===== src/rtl/keypad_if.sv =====
// Pin-side bundle of the keypad scanner: row sense in, column drive and key events out.
// state mirrors the scanner FSM (0 SCAN, 1 DEBOUNCE, 2 HELD, 3 RELEASE) for observation.
interface keypad_if #(
    parameter int ROWS   = 4,
    parameter int COLS   = 3,
    parameter int CODE_W = 4
);
    logic [ROWS-1:0]   r;
    logic [COLS-1:0]   c;
    logic              key_valid;
    logic [CODE_W-1:0] key_code;
    logic              key_held;
    logic              multi_err;
    logic [1:0]        state;

    modport master (
        input  r,
        output c, key_valid, key_code, key_held, multi_err, state
    );

    modport slave (
        output r,
        input  c, key_valid, key_code, key_held, multi_err, state
    );
endinterface


===== src/rtl/keypad_scanner.sv =====
// Column-at-a-time scanner for an active-low ROWS x COLS key matrix with press and
// release debounce; reports each press once as key_valid + key_code, flags multi-key columns.
module keypad_scanner #(
    parameter int ROWS     = 4,
    parameter int COLS     = 3,
    parameter int DWELL    = 4,
    parameter int DEBOUNCE = 8,
    parameter int CODE_W   = 4
) (
    input logic      clk,
    input logic      reset,
    keypad_if.master kp
);
    localparam int COL_W = $clog2(COLS);
    localparam int ROW_W = (ROWS > 1) ? $clog2(ROWS) : 1;
    localparam int ZC_W  = $clog2(ROWS + 1);
    localparam int DW_W  = $clog2(DWELL + 1);
    localparam int DB_W  = $clog2(DEBOUNCE + 1);

    if (COLS < 2 || ROWS < 1 || DWELL < 1 || DEBOUNCE < 1 || (2 ** CODE_W) < ROWS * COLS) begin : g_bad_params
        $fatal(1, "keypad_scanner: illegal parameter combination");
    end

    typedef enum logic [1:0] {
        SCAN    = 2'd0,
        DEB     = 2'd1,
        HELD    = 2'd2,
        RELEASE = 2'd3
    } state_t;

    state_t            state;
    logic [COL_W-1:0]  col;
    logic [COLS-1:0]   c_q;
    logic [DW_W-1:0]   dwell;
    logic [DB_W-1:0]   cnt;
    logic [ROWS-1:0]   pattern;
    logic [ROW_W-1:0]  row;
    logic [ROWS-1:0]   stale;
    logic              key_valid_q;
    logic [CODE_W-1:0] key_code_q;
    logic              key_held_q;
    logic              multi_err_q;

    logic [ZC_W-1:0]   zeros;
    logic [ROW_W-1:0]  row_hit;
    logic [COL_W-1:0]  col_inc;
    logic [COLS-1:0]   c_inc;

    always_comb begin
        zeros   = '0;
        row_hit = '0;
        for (int i = 0; i < ROWS; i++) begin
            if (!kp.r[i]) begin
                zeros   = zeros + ZC_W'(1);
                row_hit = ROW_W'(i);
            end
        end
    end

    assign col_inc = (col == COL_W'(COLS - 1)) ? '0 : col + COL_W'(1);
    assign c_inc   = ~(COLS'(1) << col_inc);

    // stale marks column-0 keys already down at reset; they stay ignored until seen released.
    always_ff @(posedge clk) begin
        if (reset) begin
            state       <= SCAN;
            col         <= '0;
            c_q         <= ~COLS'(1);
            dwell       <= '0;
            cnt         <= '0;
            pattern     <= '1;
            row         <= '0;
            stale       <= c_q[0] ? '0 : ~kp.r;
            key_valid_q <= 1'b0;
            key_code_q  <= '0;
            key_held_q  <= 1'b0;
            multi_err_q <= 1'b0;
        end else begin
            key_valid_q <= 1'b0;
            multi_err_q <= 1'b0;
            case (state)
                SCAN: begin
                    if (dwell == DW_W'(DWELL - 1)) begin
                        dwell <= '0;
                        if (col == '0) stale <= stale & ~kp.r;
                        if (zeros == '0 || (zeros == ZC_W'(1) && col == '0 && stale[row_hit])) begin
                            col <= col_inc;
                            c_q <= c_inc;
                        end else if (zeros == ZC_W'(1)) begin
                            pattern <= kp.r;
                            row     <= row_hit;
                            cnt     <= '0;
                            state   <= DEB;
                        end else begin
                            multi_err_q <= 1'b1;
                            cnt         <= '0;
                            state       <= RELEASE;
                        end
                    end else begin
                        dwell <= dwell + DW_W'(1);
                    end
                end
                DEB: begin
                    if (kp.r != pattern) begin
                        dwell <= '0;
                        state <= SCAN;
                    end else if (cnt == DB_W'(DEBOUNCE - 1)) begin
                        key_valid_q <= 1'b1;
                        key_code_q  <= CODE_W'(int'(col) * ROWS + int'(row));
                        key_held_q  <= 1'b1;
                        state       <= HELD;
                    end else begin
                        cnt <= cnt + DB_W'(1);
                    end
                end
                HELD: begin
                    if (&kp.r) begin
                        key_held_q <= 1'b0;
                        cnt        <= '0;
                        state      <= RELEASE;
                    end
                end
                RELEASE: begin
                    if (!(&kp.r)) begin
                        cnt <= '0;
                    end else if (cnt == DB_W'(DEBOUNCE - 1)) begin
                        dwell <= '0;
                        col   <= col_inc;
                        c_q   <= c_inc;
                        state <= SCAN;
                    end else begin
                        cnt <= cnt + DB_W'(1);
                    end
                end
                default: state <= SCAN;
            endcase
        end
    end

    assign kp.c         = c_q;
    assign kp.key_valid = key_valid_q;
    assign kp.key_code  = key_code_q;
    assign kp.key_held  = key_held_q;
    assign kp.multi_err = multi_err_q;
    assign kp.state     = state;
endmodule

===== src/flat_wrapper.sv =====
// flat-port wrapper written by rule: the top's interface ports become plain ports
module keypad_scanner_flat 
#(
    parameter int ROWS     = 4,
    parameter int COLS     = 3,
    parameter int DWELL    = 4,
    parameter int DEBOUNCE = 8,
    parameter int CODE_W   = 4
)
  (clk, reset, kp_r, kp_c, kp_key_valid, kp_key_code, kp_key_held, kp_multi_err, kp_state);
  keypad_if #(.ROWS(ROWS), .COLS(COLS), .CODE_W(CODE_W)) kp_i ();
  input logic clk;
  input logic reset;
  input wire logic [$bits(kp_i.r)-1:0] kp_r;
  output wire logic [$bits(kp_i.c)-1:0] kp_c;
  output wire logic [$bits(kp_i.key_valid)-1:0] kp_key_valid;
  output wire logic [$bits(kp_i.key_code)-1:0] kp_key_code;
  output wire logic [$bits(kp_i.key_held)-1:0] kp_key_held;
  output wire logic [$bits(kp_i.multi_err)-1:0] kp_multi_err;
  output wire logic [$bits(kp_i.state)-1:0] kp_state;
  assign kp_i.r = kp_r;
  assign kp_c = kp_i.c;
  assign kp_key_valid = kp_i.key_valid;
  assign kp_key_code = kp_i.key_code;
  assign kp_key_held = kp_i.key_held;
  assign kp_multi_err = kp_i.multi_err;
  assign kp_state = kp_i.state;
  keypad_scanner #(.ROWS(ROWS), .COLS(COLS), .DWELL(DWELL), .DEBOUNCE(DEBOUNCE), .CODE_W(CODE_W)) u_core (.clk(clk), .reset(reset), .kp(kp_i));
endmodule

===== config.mk =====
export PLATFORM = asap7
export DESIGN_NAME = keypad_scanner_flat
export DESIGN_NICKNAME = d
export VERILOG_FILES = /design/src/rtl/keypad_if.sv /design/src/rtl/keypad_scanner.sv /design/src/flat_wrapper.sv
export SDC_FILE = /design/constraint.sdc
export NUM_CORES = 1
export LEC_CHECK = 0
export BUFFER_PORTS_ARGS = -buffer_cell BUFx3_ASAP7_75t_R
export CAP_MARGIN = 25
export CORE_MARGIN = 1.5
export CORE_UTILIZATION = 55
export CORNER = TC
export DETAILED_ROUTE_END_ITERATION = 8
export PLACE_DENSITY = 0.79
export REMOVE_ABC_BUFFERS = 1
export SYNTH_ARGS = -nofsm -noshare
export SYNTH_HDL_FRONTEND = slang
export SYNTH_SLANG_ARGS = --single-unit
export TNS_END_PERCENT = 10

===== constraint.sdc =====
# times in ps, capacitances in fF
create_clock -name clk -period 630 [get_ports clk]
set_input_delay 189 -clock clk [delete_from_list [all_inputs] [get_ports clk]]
set_output_delay 189 -clock clk [all_outputs]
set_load 5 [all_outputs]

# Word-level counts from Yosys, hierarchy flattened

Index checks and enable logic that the tools add are counted.

Register bits: 31
Input port bits: 6
Word-level logic and storage cells: 122

$add $sub $neg: 7
Magnitude comparators: 1
Eq/ne operators: 18
Shift-type cells: 1
Muxes and demuxes: 52
Bitwise logic cells: 8
Reduce and logical (&&, ||, !) cells: 23

Operator list:

| operator              | number |
|---|---|
| $mux W4               | 11 |
| $mux W3               | 11 |
| $mux W2               | 15 |
| $reduce_and A4 Y1     | 5 |
| $pmux W4 S4           | 1 |
| $ne A2 B1 Y1 const B  | 7 |
| $reduce_bool A2 Y1    | 5 |
| $add A3 B1 Y3 const B | 3 |
| $pmux W3 S3           | 1 |
| $mux W1               | 8 |
| $pmux W2 S4           | 1 |
| $eq A2 B2 Y1 const B  | 3 |
| $pmux W3 S2           | 1 |
| $reduce_and A3 Y1     | 2 |
| $reduce_and A6 Y1     | 1 |
| $not A1 Y1            | 5 |
| $reduce_and A5 Y1     | 1 |
| $add A4 B1 Y4 const B | 1 |
| $add A4 B2 Y4         | 1 |
| $and A4 B4 Y4         | 1 |
| $eq A4 B3 Y1 const B  | 1 |
| $logic_not A2 Y1      | 2 |
| $ne A2 B2 Y1 const B  | 2 |
| $ne A4 B4 Y1          | 1 |
| other kinds (19)      | 20 |

# Longest topological paths before layout

Gate-level depths: netlist of run 1.

Word-level depth: 14
Gate-level depth with buffers: 8
Depth with buffers taken out: 6

# Least setup slack after synthesis of run 1

Ideal clock, no wire load.

Path type: input to register
Start point: input port kp_r[3]
End point: register u_core.col[0]
Arrival time: 401.0 ps
Setup slack: 208.3 ps
Stages: 8
Path through: BUFx6f > NAND2x2 > OR3x1 > OR5x1 > AO32x1 > BUFx6f > OR3x1 > NAND2x1

Word-level cells in the longest chain between the ends: 7
Elaborated cells between the ends (all ways): 13
Those cells by class: eq/ne (3); mux (4); reduce/logical (6)

Ends and longest elaborated chain:

| element                                                                     | line                  | text |
|---|---|---|
| start, declared                                                             | flat_wrapper.sv:14    | `input wire logic [$bits(kp_i.r)-1:0] kp_r;` |
| $mux W2 / $mux W3 (equally long branches)                                   | keypad_scanner.sv:53  | `if (!kp.r[i]) begin` |
| $bmux W1 S2 / $eq A3 B1 Y1 (equally long branches)                          | keypad_scanner.sv:86  | `if (zeros == '0 \|\| (zeros == ZC_W'(1) && col == '0 && stale[row_hit])) begin` |
| $mux W1 (implied by the code) / $logic_and A1 B1 Y1 (equally long branches) | keypad_scanner.sv:86  |  |
| $logic_and A1 B1 Y1                                                         | keypad_scanner.sv:86  |  |
| $logic_or A1 B1 Y1                                                          | keypad_scanner.sv:86  |  |
| $ne A2 B1 Y1 (no source line)                                               | --                    |  |
| $reduce_and A5 Y1 (no source line) *                                        | --                    |  |
| end signal, assigned                                                        | keypad_scanner.sv:87  | `col <= col_inc;` |
| end signal, assigned                                                        | keypad_scanner.sv:128 | `col <= col_inc;` |
| end, declared                                                               | keypad_scanner.sv:32  | `logic [COL_W-1:0] col;` |

Every way passes the cells marked *; elsewhere a longest branch is shown, timed or not. The select of a mux whose other input is x is not followed.
A chain may end at the register's enable or synchronous reset.

# Worst setup path in the final report of run 1

Start point: register u_core.state[0], in the netlist u_core.kp.state[0]
End point: output port kp_state[0]

RTL lines:

| element                | line                 | text |
|---|---|---|
| start, declared        | keypad_scanner.sv:31 | `state_t state;` |
| start signal, assigned | keypad_scanner.sv:66 | `state <= SCAN;` |
| start signal, assigned | keypad_scanner.sv:93 | `state <= DEB;` |
| start signal, assigned | keypad_scanner.sv:97 | `state <= RELEASE;` |
| end, declared          | flat_wrapper.sv:20   | `output wire logic [$bits(kp_i.state)-1:0] kp_state;` |

No word-level cell between the ends.

==> results of run 1 <==
[area by class of cell]
cell class / instances / area, sq um / area share [%]
clock buffer: 6 / 0.437 / 1.59
clock inverter: 2 / 0.146 / 0.532
inverter: 24 / 1.06 / 3.88
multi-input combinational: 132 / 13.9 / 50.5
sequential: 31 / 9.04 / 33.0
tap: 48 / 1.40 / 5.10
timing repair buffer: 17 / 1.49 / 5.42
[critical path: stages (launching register included)]
cell	delay, ps
DFFHQNx1	94
INVx1	49
BUFx3	38
[synth_stat cells]
library cell | instances | area, sq um
OR2x2 | 3 | 0.262
BUFx3 | 2 | 0.175
BUFx4f | 1 | 0.117
AO221x1 | 1 | 0.146
NAND3x1 | 1 | 0.160
AND4x1 | 2 | 0.204
AO211x2 | 2 | 0.467
DFFHQNx1 | 31 | 9.04
INVx2 | 1 | 0.0583
OR2x4 | 1 | 0.117
AND4x2 | 2 | 0.233
NOR2x1 | 8 | 0.700
XOR2x2 | 5 | 0.802
AND5x1 | 1 | 0.117
AO32x1 | 1 | 0.117
BUFx2 | 4 | 0.292
XNOR2x2 | 1 | 0.160
NOR3x1 | 1 | 0.160
OA211x2 | 13 | 1.52
NAND2x2 | 1 | 0.146
OR3x1 | 7 | 0.612
OAI21x1 | 2 | 0.233
OR4x1 | 2 | 0.204
AO21x1 | 14 | 1.22
AO21x2 | 1 | 0.102
INVx1 | 23 | 1.01
AOI211x1 | 2 | 0.350
AND2x2 | 9 | 0.787
AND3x1 | 5 | 0.437
OR5x1 | 1 | 0.117
AOI21x1 | 8 | 0.933
NAND2x1 | 23 | 2.01
OA21x2 | 15 | 1.53
BUFx6f | 5 | 0.729
[where the power goes]
group | internal [W] | switching (W)
clock network | 0.0000109 | 0.0000206
logic | 0.0000324 | 0.0000346
registers | 0.0000674 | 0.00000991
total | 0.000111 | 0.0000651
[through the flow]
stage / area (sq um) / setup slack [ps] / cells
2_1_floorplan: 24.0 / 219 / 187
3_3_place_gp: 26.8 / 180 / 252
3_5_place_dp: 26.8 / 173 / 252
4_1_cts: 27.4 / 208 / 260
5_1_grt: 27.4 / 200 / 260
6_report: 27.4 / 209 / 260
[layout by cell type, fill, tap and decap left out, types with 2 or more instances in the layout]
| master | count |
|---|---|
| AOI211x1 | 2 |
| OR3x1 | 7 |
| NAND2x1 | 23 |
| BUFx3 | 17 |
| AO211x2 | 2 |
| DFFHQNx1 | 31 |
| OR2x2 | 3 |
| AND4x1 | 2 |
| OA21x2 | 15 |
| XOR2x2 | 5 |
| AND4x2 | 2 |
| AO21x1 | 14 |
| NOR2x1 | 8 |
| BUFx2 | 6 |
| INVx1 | 23 |
| OR4x1 | 2 |
| OAI21x1 | 2 |
| INVx3 | 2 |
| AOI21x1 | 8 |
| OA211x2 | 13 |
| AND3x1 | 5 |
| AND2x2 | 9 |
[final timing paths]
| kind | slack, ps | to | from |
|---|---|---|---|
| max | 209 | kp_state[0] | u_core.kp.state[0] |
| min | 66 | u_core.cnt[3] | u_core.cnt[3] |
| max reg2reg | 299 | u_core.pattern[3] | u_core.kp.state[0] |
| min reg2reg | 66 | u_core.cnt[3] | u_core.cnt[3] |
[layer usage]
metal	vias up	part of all wire (%)	track usage [%]
M6	0	0	0
M7	-	0	0
M4	15	7.3	2.41
M3	68	53	11.7
M5	0	1.9	1.29
M1	696	-	-
M2	869	37	11.6
[state kept, by name, indices dropped and copies added (netlist names)]
name	count
u_core.kp.multi_err	1
u_core.kp.c	3
u_core.dwell	3
u_core.stale	4
u_core.kp.state	2
u_core.col	2
u_core.pattern	4
u_core.kp.key_valid	1
u_core.cnt	4
u_core.kp.key_held	1
u_core.kp.key_code	4
u_core.row	2
[kinds of logic (layout without fill, tap and decap cells)]
family / Yosys count / in the layout / share of synthesized area [%]
simple gates: 67 / 67 / 24.8
flops: 31 / 31 / 35.8
buf+inv: 36 / 49 / 9.41
xor+xnor: 6 / 6 / 3.81
compound gates: 59 / 59 / 26.2
==> flow_metrics.py, run 1 <==
metrics = {
    "global_route": {
        "grt-ovfl-total": 0,
        "grt_first_pass_wirelength_microns": 707,
        "grt_pass1_vias": 1576,
        "grt_usage_pct": 5.59,
        "grt_max_degree": 20,
    },
    "drt": {
        "m2_length_microns": 158,
        "drc": 0,
        "num_vias": 1648,
        "routed_via_density": 6.34,
        "first_pass_iters": 4,
        "wl_m3_microns": 224,
        "ant_nets": 0,
        "avgRoutedWirePerCell_microns": 1.63,
        "wirelength_microns": 423,
        "drt-initial-drc-count": 45,
        "wl_m4_microns": 31,
    },
    "cells_and_area": {
        "drive_above_1_share_pct": 37.3,
        "syn_to_final_growth_pct": 8.54,
        "fin_nets": 217,
        "fillCellCount": 251,
        "antennaDiodeCount": 0,
        "postLayoutCoreUtil_pct": 62.7,
    },
    "power": {
        "p_per_area_nw_per_um2": 6410,
        "peakVddDrop_mv": 1.25,
        "power.leakage_nw": 25.0,
        "total_power_w": 0.000176,
    },
    "floorplanning": {
        "ios": 18,
        "die-area_sq_um": 95.6,
        "die_h_microns": 9.78,
        "fp.dieW_microns": 9.78,
        "rows": 24,
        "coreArea_sq_um": 43.7,
        "initial_core_util_pct": 57.8,
    },
    "clocking": {
        "cts_setup_buffers": 0,
        "clk_latency_ps": 52,
        "cts_root_buf": "BUFx2",
        "ctsLongestPathBuffers": 2,
        "cts_resized": 0,
        "htreeDepth": 2,
        "cts_buffers": 5,
        "cts_hold_repair.buffers": 0,
        "clock-sinks": 31,
        "clk_pin_slew_ps": 32,
        "cts_tree": "built",
    },
    "timing": {
        "setup_viol": 0,
        "period_share_pct": 66.9,
        "skew_ps": 5.58,
        "hold_ws_ps": 65.7,
        "max_slew_margin_pct": 57.6,
        "final_hold_viol_count": 0,
        "setup_tns_ps": 0,
        "fmax_mhz": 2370,
        "slew_violations": 0,
        "tightestPinTransition_ps": 136,
        "fin_crit_ps": 421,
        "rsz0062_at_grt": "no",
    },
    "hold_path": {
        "min_path_type": "reg2reg",
        "hold_path_depth": 1,
    },
    "logic_synthesis": {
        "yosysSeqAreaShare_pct": 35.8,
        "synth-seq-cells": 31,
        "yosysUniqueCellTypes": 34,
        "syn_avg_cell_area_sq_um": 0.127,
        "yosysWarnings": 1,
        "synthCells": 199,
        "synth_area_sq_um": 25.3,
    },
    "setup_path": {
        "crit_type": "reg2out",
        "cp.arrival_ps": 232,
        "ff2ff_path_depth": 6,
        "crit_path_end_kind": "output pin",
        "crit_fanout": 11,
        "critPathLaunchType": "register",
        "required_ps": 441,
    },
    "job": {
        "maxCapViolCount": 0,
    },
    "placement": {
        "finalWeightedCongestion": 0.504,
        "port-buffer-count": 17,
        "dpl.hpwl_microns": 320,
    },
    "status": {
        "status": "completed",
    },
}
No activity file was read; power rests on OpenSTA's default activity.
==> run 2, diff against run 1 <==
ABC_AREA = 1   (was unset)
clock period = 440 ps   (was 630 ps; I/O delays follow)
==> run 2 against run 1 <==
Effect of this change:
- clock skew down 1.2 ps
- non-clock buffer count up 3
- worst hold slack worse by 14 ps
- largest cell class unchanged
- highest routed layer unchanged
==> flow_metrics.py, run 2 <==
metrics = {
    "status": {
        "status": "completed",
    },
    "global_route": {
        "grt_first_pass_wirelength_microns": 747,
        "grt_usage_pct": 5.71,
        "grt_pass1_vias": 1713,
        "grt_max_degree": 21,
        "grt-ovfl-total": 0,
    },
    "clocking": {
        "cts_setup_buffers": 0,
        "cts_buffers": 5,
        "clock-sinks": 31,
        "cts_root_buf": "BUFx2",
        "cts_hold_repair.buffers": 0,
        "htreeDepth": 2,
        "cts_resized": 0,
        "ctsLongestPathBuffers": 2,
        "cts_tree": "built",
        "clk_pin_slew_ps": 30,
        "clk_latency_ps": 51,
    },
    "timing": {
        "period_share_pct": 73.8,
        "slew_violations": 0,
        "final_hold_viol_count": 0,
        "rsz0062_at_grt": "no",
        "fmax_mhz": 3080,
        "hold_ws_ps": 51.4,
        "fin_crit_ps": 325,
        "setup_tns_ps": 0,
        "max_slew_margin_pct": 74.7,
        "skew_ps": 4.35,
        "setup_viol": 0,
        "tightestPinTransition_ps": 81.1,
    },
    "floorplanning": {
        "fp.dieW_microns": 10.1,
        "coreArea_sq_um": 47.7,
        "die-area_sq_um": 103,
        "rows": 25,
        "ios": 18,
        "initial_core_util_pct": 58.6,
        "die_h_microns": 10.1,
    },
    "cells_and_area": {
        "antennaDiodeCount": 0,
        "fin_nets": 254,
        "mostFrequentLayoutCells": "INVx1 (40), DFFHQNx1 (31), NAND2x1 (27)",
        "final_common_cell": "INVx1",
        "drive_above_1_share_pct": 24.9,
        "syn_to_final_growth_pct": 10.6,
    },
    "logic_synthesis": {
        "yosysSeqAreaShare_pct": 32.3,
        "synth_top_area_cell": "DFFHQNx1",
        "netlist_top_cells_area": "DFFHQNx1 (32%), AOI21x1 (10%), NAND2x1 (8.4%)",
        "synthCells": 229,
        "yosys.cell_count.top_type": "INVx1",
        "yosysWarnings": 1,
        "async_flop_share_pct": 0,
        "synth-seq-cells": 31,
        "synth_common_cells": "INVx1 (40), DFFHQNx1 (31), NAND2x1 (27)",
        "syn_avg_cell_area_sq_um": 0.122,
        "synth_area_sq_um": 28.0,
        "synth_top_area_share_pct": 32.3,
        "synth_flop_cell": "DFFHQNx1",
        "yosysUniqueCellTypes": 23,
    },
    "power": {
        "p_comb_share_pct": 40.2,
        "pwr-share-seq_pct": 40.6,
        "peakVddDrop_mv": 1.83,
        "p_per_area_nw_per_um2": 8590,
        "power.leakage_nw": 26.2,
        "power_switching_w": 0.000107,
        "power_frac_clock_pct": 19.2,
        "internal_power_w": 0.000158,
        "swShare_pct": 40.4,
    },
    "setup_path": {
        "worstPathCellList": "INVx2 > BUFx3",
        "slowest_stage": "DFFHQNx1",
        "crit_path_end_kind": "output pin",
        "cp.arrival_ps": 193,
        "crit_end": "kp_state[0]",
        "r2r_end": "u_core.kp.c[1]",
        "max_stage_delay_ps": 83,
        "required_ps": 308,
        "crit_type": "reg2out",
        "critPathLaunchType": "register",
        "crit_start": "u_core.kp.state[0]",
        "rrSetupSlack_ps": 136,
        "crit_fanout": 6,
        "ff2ff_path_depth": 7,
        "r2r_start": "u_core.kp.state[0]",
    },
    "drt": {
        "ant_nets": 0,
        "routed_via_density": 6.04,
        "num_vias": 1806,
        "avgRoutedWirePerCell_microns": 1.44,
        "drc": 0,
        "first_pass_iters": 2,
        "drt-initial-drc-count": 31,
        "wirelength_microns": 431,
    },
    "placement": {
        "finalWeightedCongestion": 0.491,
        "port-buffer-count": 17,
        "dpl.hpwl_microns": 333,
    },
    "hold_path": {
        "hp-start": "u_core.kp.key_code[3]",
        "min_path_type": "reg2reg",
    },
    "job": {
        "maxCapViolCount": 0,
    },
}
[run 2: cell types whose count changed after synthesis, moves of 10 or more]
| cell | delta |
|---|---|
| AOI21x1 | +17 |
| INVx1 | +17 |
| NOR2x1 | +13 |
| OAI21x1 | +13 |
| OA211x2 | -12 |
| NAND3x1 | +10 |
[run 2: power groups by stage]
| stage | sequential, W | clock (W) | combinational [W] |
|---|---|---|---|
| floorplan | 0.000111 | 0 | 0.0000901 |
| global placement | 0.000112 | 0 | 0.000106 |
| detailed placement | 0.000112 | 0 | 0.000106 |
| CTS | 0.000108 | 0.0000514 | 0.000107 |
| global route | 0.000109 | 0.0000538 | 0.000112 |
| finish | 0.000108 | 0.0000510 | 0.000107 |
[run 2: routing by layer]
layer  share of wire (%)  wire, microns  GRT usage (%)  up-vias
M1                     -              -              -      762
M7                     0              0              0        -
M5                   3.0             13           2.04        0
M4                   6.0             26           2.14       14
M3                    48            206           10.8       65
M2                    43            186           12.9      965
M6                     0              0              0        0
[run 2: how the worst min path moves through the flow]
stage                            end  slack (ps)  cells after the start
3_3_place_gp   u_core.kp.key_code[2]          53                      1
5_1_grt                u_core.row[0]          54                      1
2_1_floorplan          u_core.row[0]          51                      1
4_1_cts        u_core.kp.key_code[3]          52                      1
6_report       u_core.kp.key_code[3]          51                      1
3_5_place_dp   u_core.kp.key_code[3]          53                      1
[run 2: logic make-up after synthesis]
family	Yosys count	share of synthesized area, %
AND/OR/NAND/NOR	76	28.0
AO/OA/AOI/OAI	67	26.5
buffers and inverters	49	9.74
flip-flops	31	32.3
XOR/XNOR	6	3.44
[run 2: per-stage QoR]
stage                     std cells  setup WS [ps]  total power [W]  cell area [sq um]  util, %
final                           299            115         0.000266               30.9     64.8
after detailed placement        291           70.5         0.000218               30.3     63.4
after global routing            299            107         0.000274               30.9     64.8
after global placement          291           74.4         0.000218               30.3     63.4
after CTS                       299            114         0.000266               30.9     64.8
after floorplan                 221           90.5         0.000201               27.1        -
[run 2: cell type report]
type | instances | area (sq um)
clock buffers | 8 | 0.671
flip-flops and latches | 31 | 9.04
multi-input cells | 149 | 16.2
inverters | 41 | 1.81
well taps | 50 | 1.46
repair buffers | 20 | 1.75
fillers | 262 | 16.8
[run 2: critical path: cells and delay by family (launching register included)]
kind | cells | cell delay (ps)
flip-flops | 1 | 83
buffers and inverters | 2 | 57
==> run 3, diff against run 2 <==
clock period = 315 ps   (was 440 ps; I/O delays follow)
==> run 3 against run 2 <==
Effect of this change:
- core utilization rose by 3.8 points
- combinational power rose by 53%
- highest routed layer unchanged
- total power grew 55%
- clock skew increased by 1.1 ps
==> flow_metrics.py, run 3 (synthesis gave the netlist of run 2 again) <==
metrics = {
    "status": {
        "status": "completed",
    },
    "global_route": {
        "grt_first_pass_wirelength_microns": 764,
        "grt_pass1_vias": 1783,
        "grt_usage_pct": 5.80,
        "grt_max_degree": 13,
        "grt-ovfl-total": 0,
    },
    "drt": {
        "drc": 0,
        "m2_length_microns": 182,
        "routed_via_density": 5.67,
        "first_pass_iters": 3,
        "ant_nets": 0,
        "num_vias": 1779,
        "wl_m4_microns": 25,
        "wirelength_microns": 431,
        "wl_m3_microns": 211,
        "avgRoutedWirePerCell_microns": 1.37,
        "drt-initial-drc-count": 17,
    },
    "power": {
        "power.leakage_nw": 29.3,
        "p_per_area_nw_per_um2": 12600,
        "peakVddDrop_mv": 2.52,
    },
    "floorplanning": {
        "die_h_microns": 10.1,
        "fp.dieW_microns": 10.1,
        "initial_core_util_pct": 58.6,
        "ios": 18,
        "rows": 25,
        "die-area_sq_um": 103,
        "coreArea_sq_um": 47.7,
    },
    "timing": {
        "rsz0062_at_grt": "no",
        "max_slew_margin_pct": 80.9,
        "fin_crit_ps": 282,
        "slew_violations": 0,
        "setup_viol": 0,
        "final_hold_viol_count": 0,
        "fmax_mhz": 3550,
        "worst_slack_ps": 33.1,
        "skew_ps": 5.50,
        "tightestPinTransition_ps": 61.3,
        "period_share_pct": 89.5,
        "hold_ws_ps": 50.5,
    },
    "hold_path": {
        "hp-start": "u_core.row[0]",
        "whs_endpoint": "u_core.row[0]",
        "hold_path_depth": 1,
        "min_path_type": "reg2reg",
    },
    "cells_and_area": {
        "mostFrequentLayoutCells": "INVx1 (40), BUFx3 (33), DFFHQNx1 (31)",
        "drive_above_1_share_pct": 29.2,
        "fillCellCount": 254,
        "final_common_cell": "INVx1",
        "syn_to_final_growth_pct": 17.0,
        "postLayoutCoreUtil_pct": 68.5,
        "antennaDiodeCount": 0,
        "fin_nets": 269,
    },
    "setup_path": {
        "required_ps": 221,
        "crit_fanout": 5,
        "rrSetupSlack_ps": 36,
        "slowest_stage": "DFFHQNx1",
        "max_stage_delay_ps": 61,
        "crit_type": "reg2out",
        "crit_path_end_kind": "output pin",
        "cp.arrival_ps": 187,
        "worstPathCellList": "BUFx3 > INVx2 > BUFx3",
        "critPathLaunchType": "register",
        "r2r_start": "u_core.cnt[0]",
        "path_common_cell": "BUFx3",
        "r2r_end": "u_core.kp.c[1]",
        "ff2ff_path_depth": 9,
    },
    "clocking": {
        "htreeDepth": 2,
        "cts_tree": "built",
        "cts_resized": 0,
        "clk_pin_slew_ps": 33,
        "clk_latency_ps": 52,
        "cts_hold_repair.buffers": 0,
        "cts_setup_buffers": 0,
        "ctsLongestPathBuffers": 2,
        "cts_root_buf": "BUFx2",
        "clock-sinks": 31,
        "cts_buffers": 5,
    },
    "placement": {
        "place_ws_ps": -10.6,
        "dpl.hpwl_microns": 352,
        "finalWeightedCongestion": 0.503,
        "port-buffer-count": 17,
    },
    "job": {
        "maxCapViolCount": 0,
    },
}
[run 3: changes by cell type in the layout (fill, tap and decap cells not counted)]
| cell | previous run | this run |
|---|---|---|
| BUFx6f | 0 | 2 |
| BUFx2 | 6 | 5 |
| BUFx24 | 0 | 1 |
| BUFx3 | 20 | 33 |
[run 3: stage by stage]
stage / instances / cell area, sq um / power (W) / setup TNS (ps)
floorplan: 221 / 27.1 / 0.000281 / 0
global placement: 306 / 31.7 / 0.000316 / -39.1
detailed placement: 306 / 31.7 / 0.000317 / -83.9
CTS: 314 / 32.7 / 0.000414 / 0
global route: 314 / 32.7 / 0.000427 / 0
finish: 314 / 32.7 / 0.000413 / 0
[run 3: area by class of cell]
cell class	count	area [sq um]	share of cell area, %
Multi-Input combinational cell	149	16.2	49.5
Sequential cell	31	9.04	27.6
Timing Repair Buffer	35	3.18	9.71
Inverter	41	1.81	5.52
Tap cell	50	1.46	4.45
Clock buffer	8	1.04	3.16
[run 3: routing by layer]
metal | vias up | share of wire, % | track usage (%)
M4 | 13 | 5.8 | 2.01
M7 | - | 0 | 0
M2 | 928 | 42 | 12.6
M6 | 0 | 0 | 0
M1 | 792 | - | -
M5 | 0 | 2.8 | 1.88
M3 | 46 | 49 | 11.6
[run 3: worst max path at each step]
| stage | slack, ps | from | end |
|---|---|---|---|
| floorplan | 3 | kp_r[0] | u_core.row[0] |
| global route | 21 | u_core.cnt[0] | u_core.kp.c[1] |
| detailed placement | -11 | kp_r[2] | u_core.kp.c[1] |
| global placement | -6 | kp_r[2] | u_core.kp.c[1] |
| finish | 33 | u_core.kp.state[0] | kp_state[0] |
| CTS | 32 | u_core.kp.state[0] | kp_state[0] |
[run 3: power by group]
| part | internal [W] | total, W | switching, W |
|---|---|---|---|
| Clock | 0.0000590 | 0.000101 | 0.0000422 |
| Combinational | 0.0000624 | 0.000164 | 0.000102 |
| Sequential | 0.000137 | 0.000147 | 0.00000955 |
[run 3: critical path: cells and delay by family, from the launching register on]
kind / cells / cell delay, ps
DFF: 1 / 61
buffers and inverters: 3 / 74
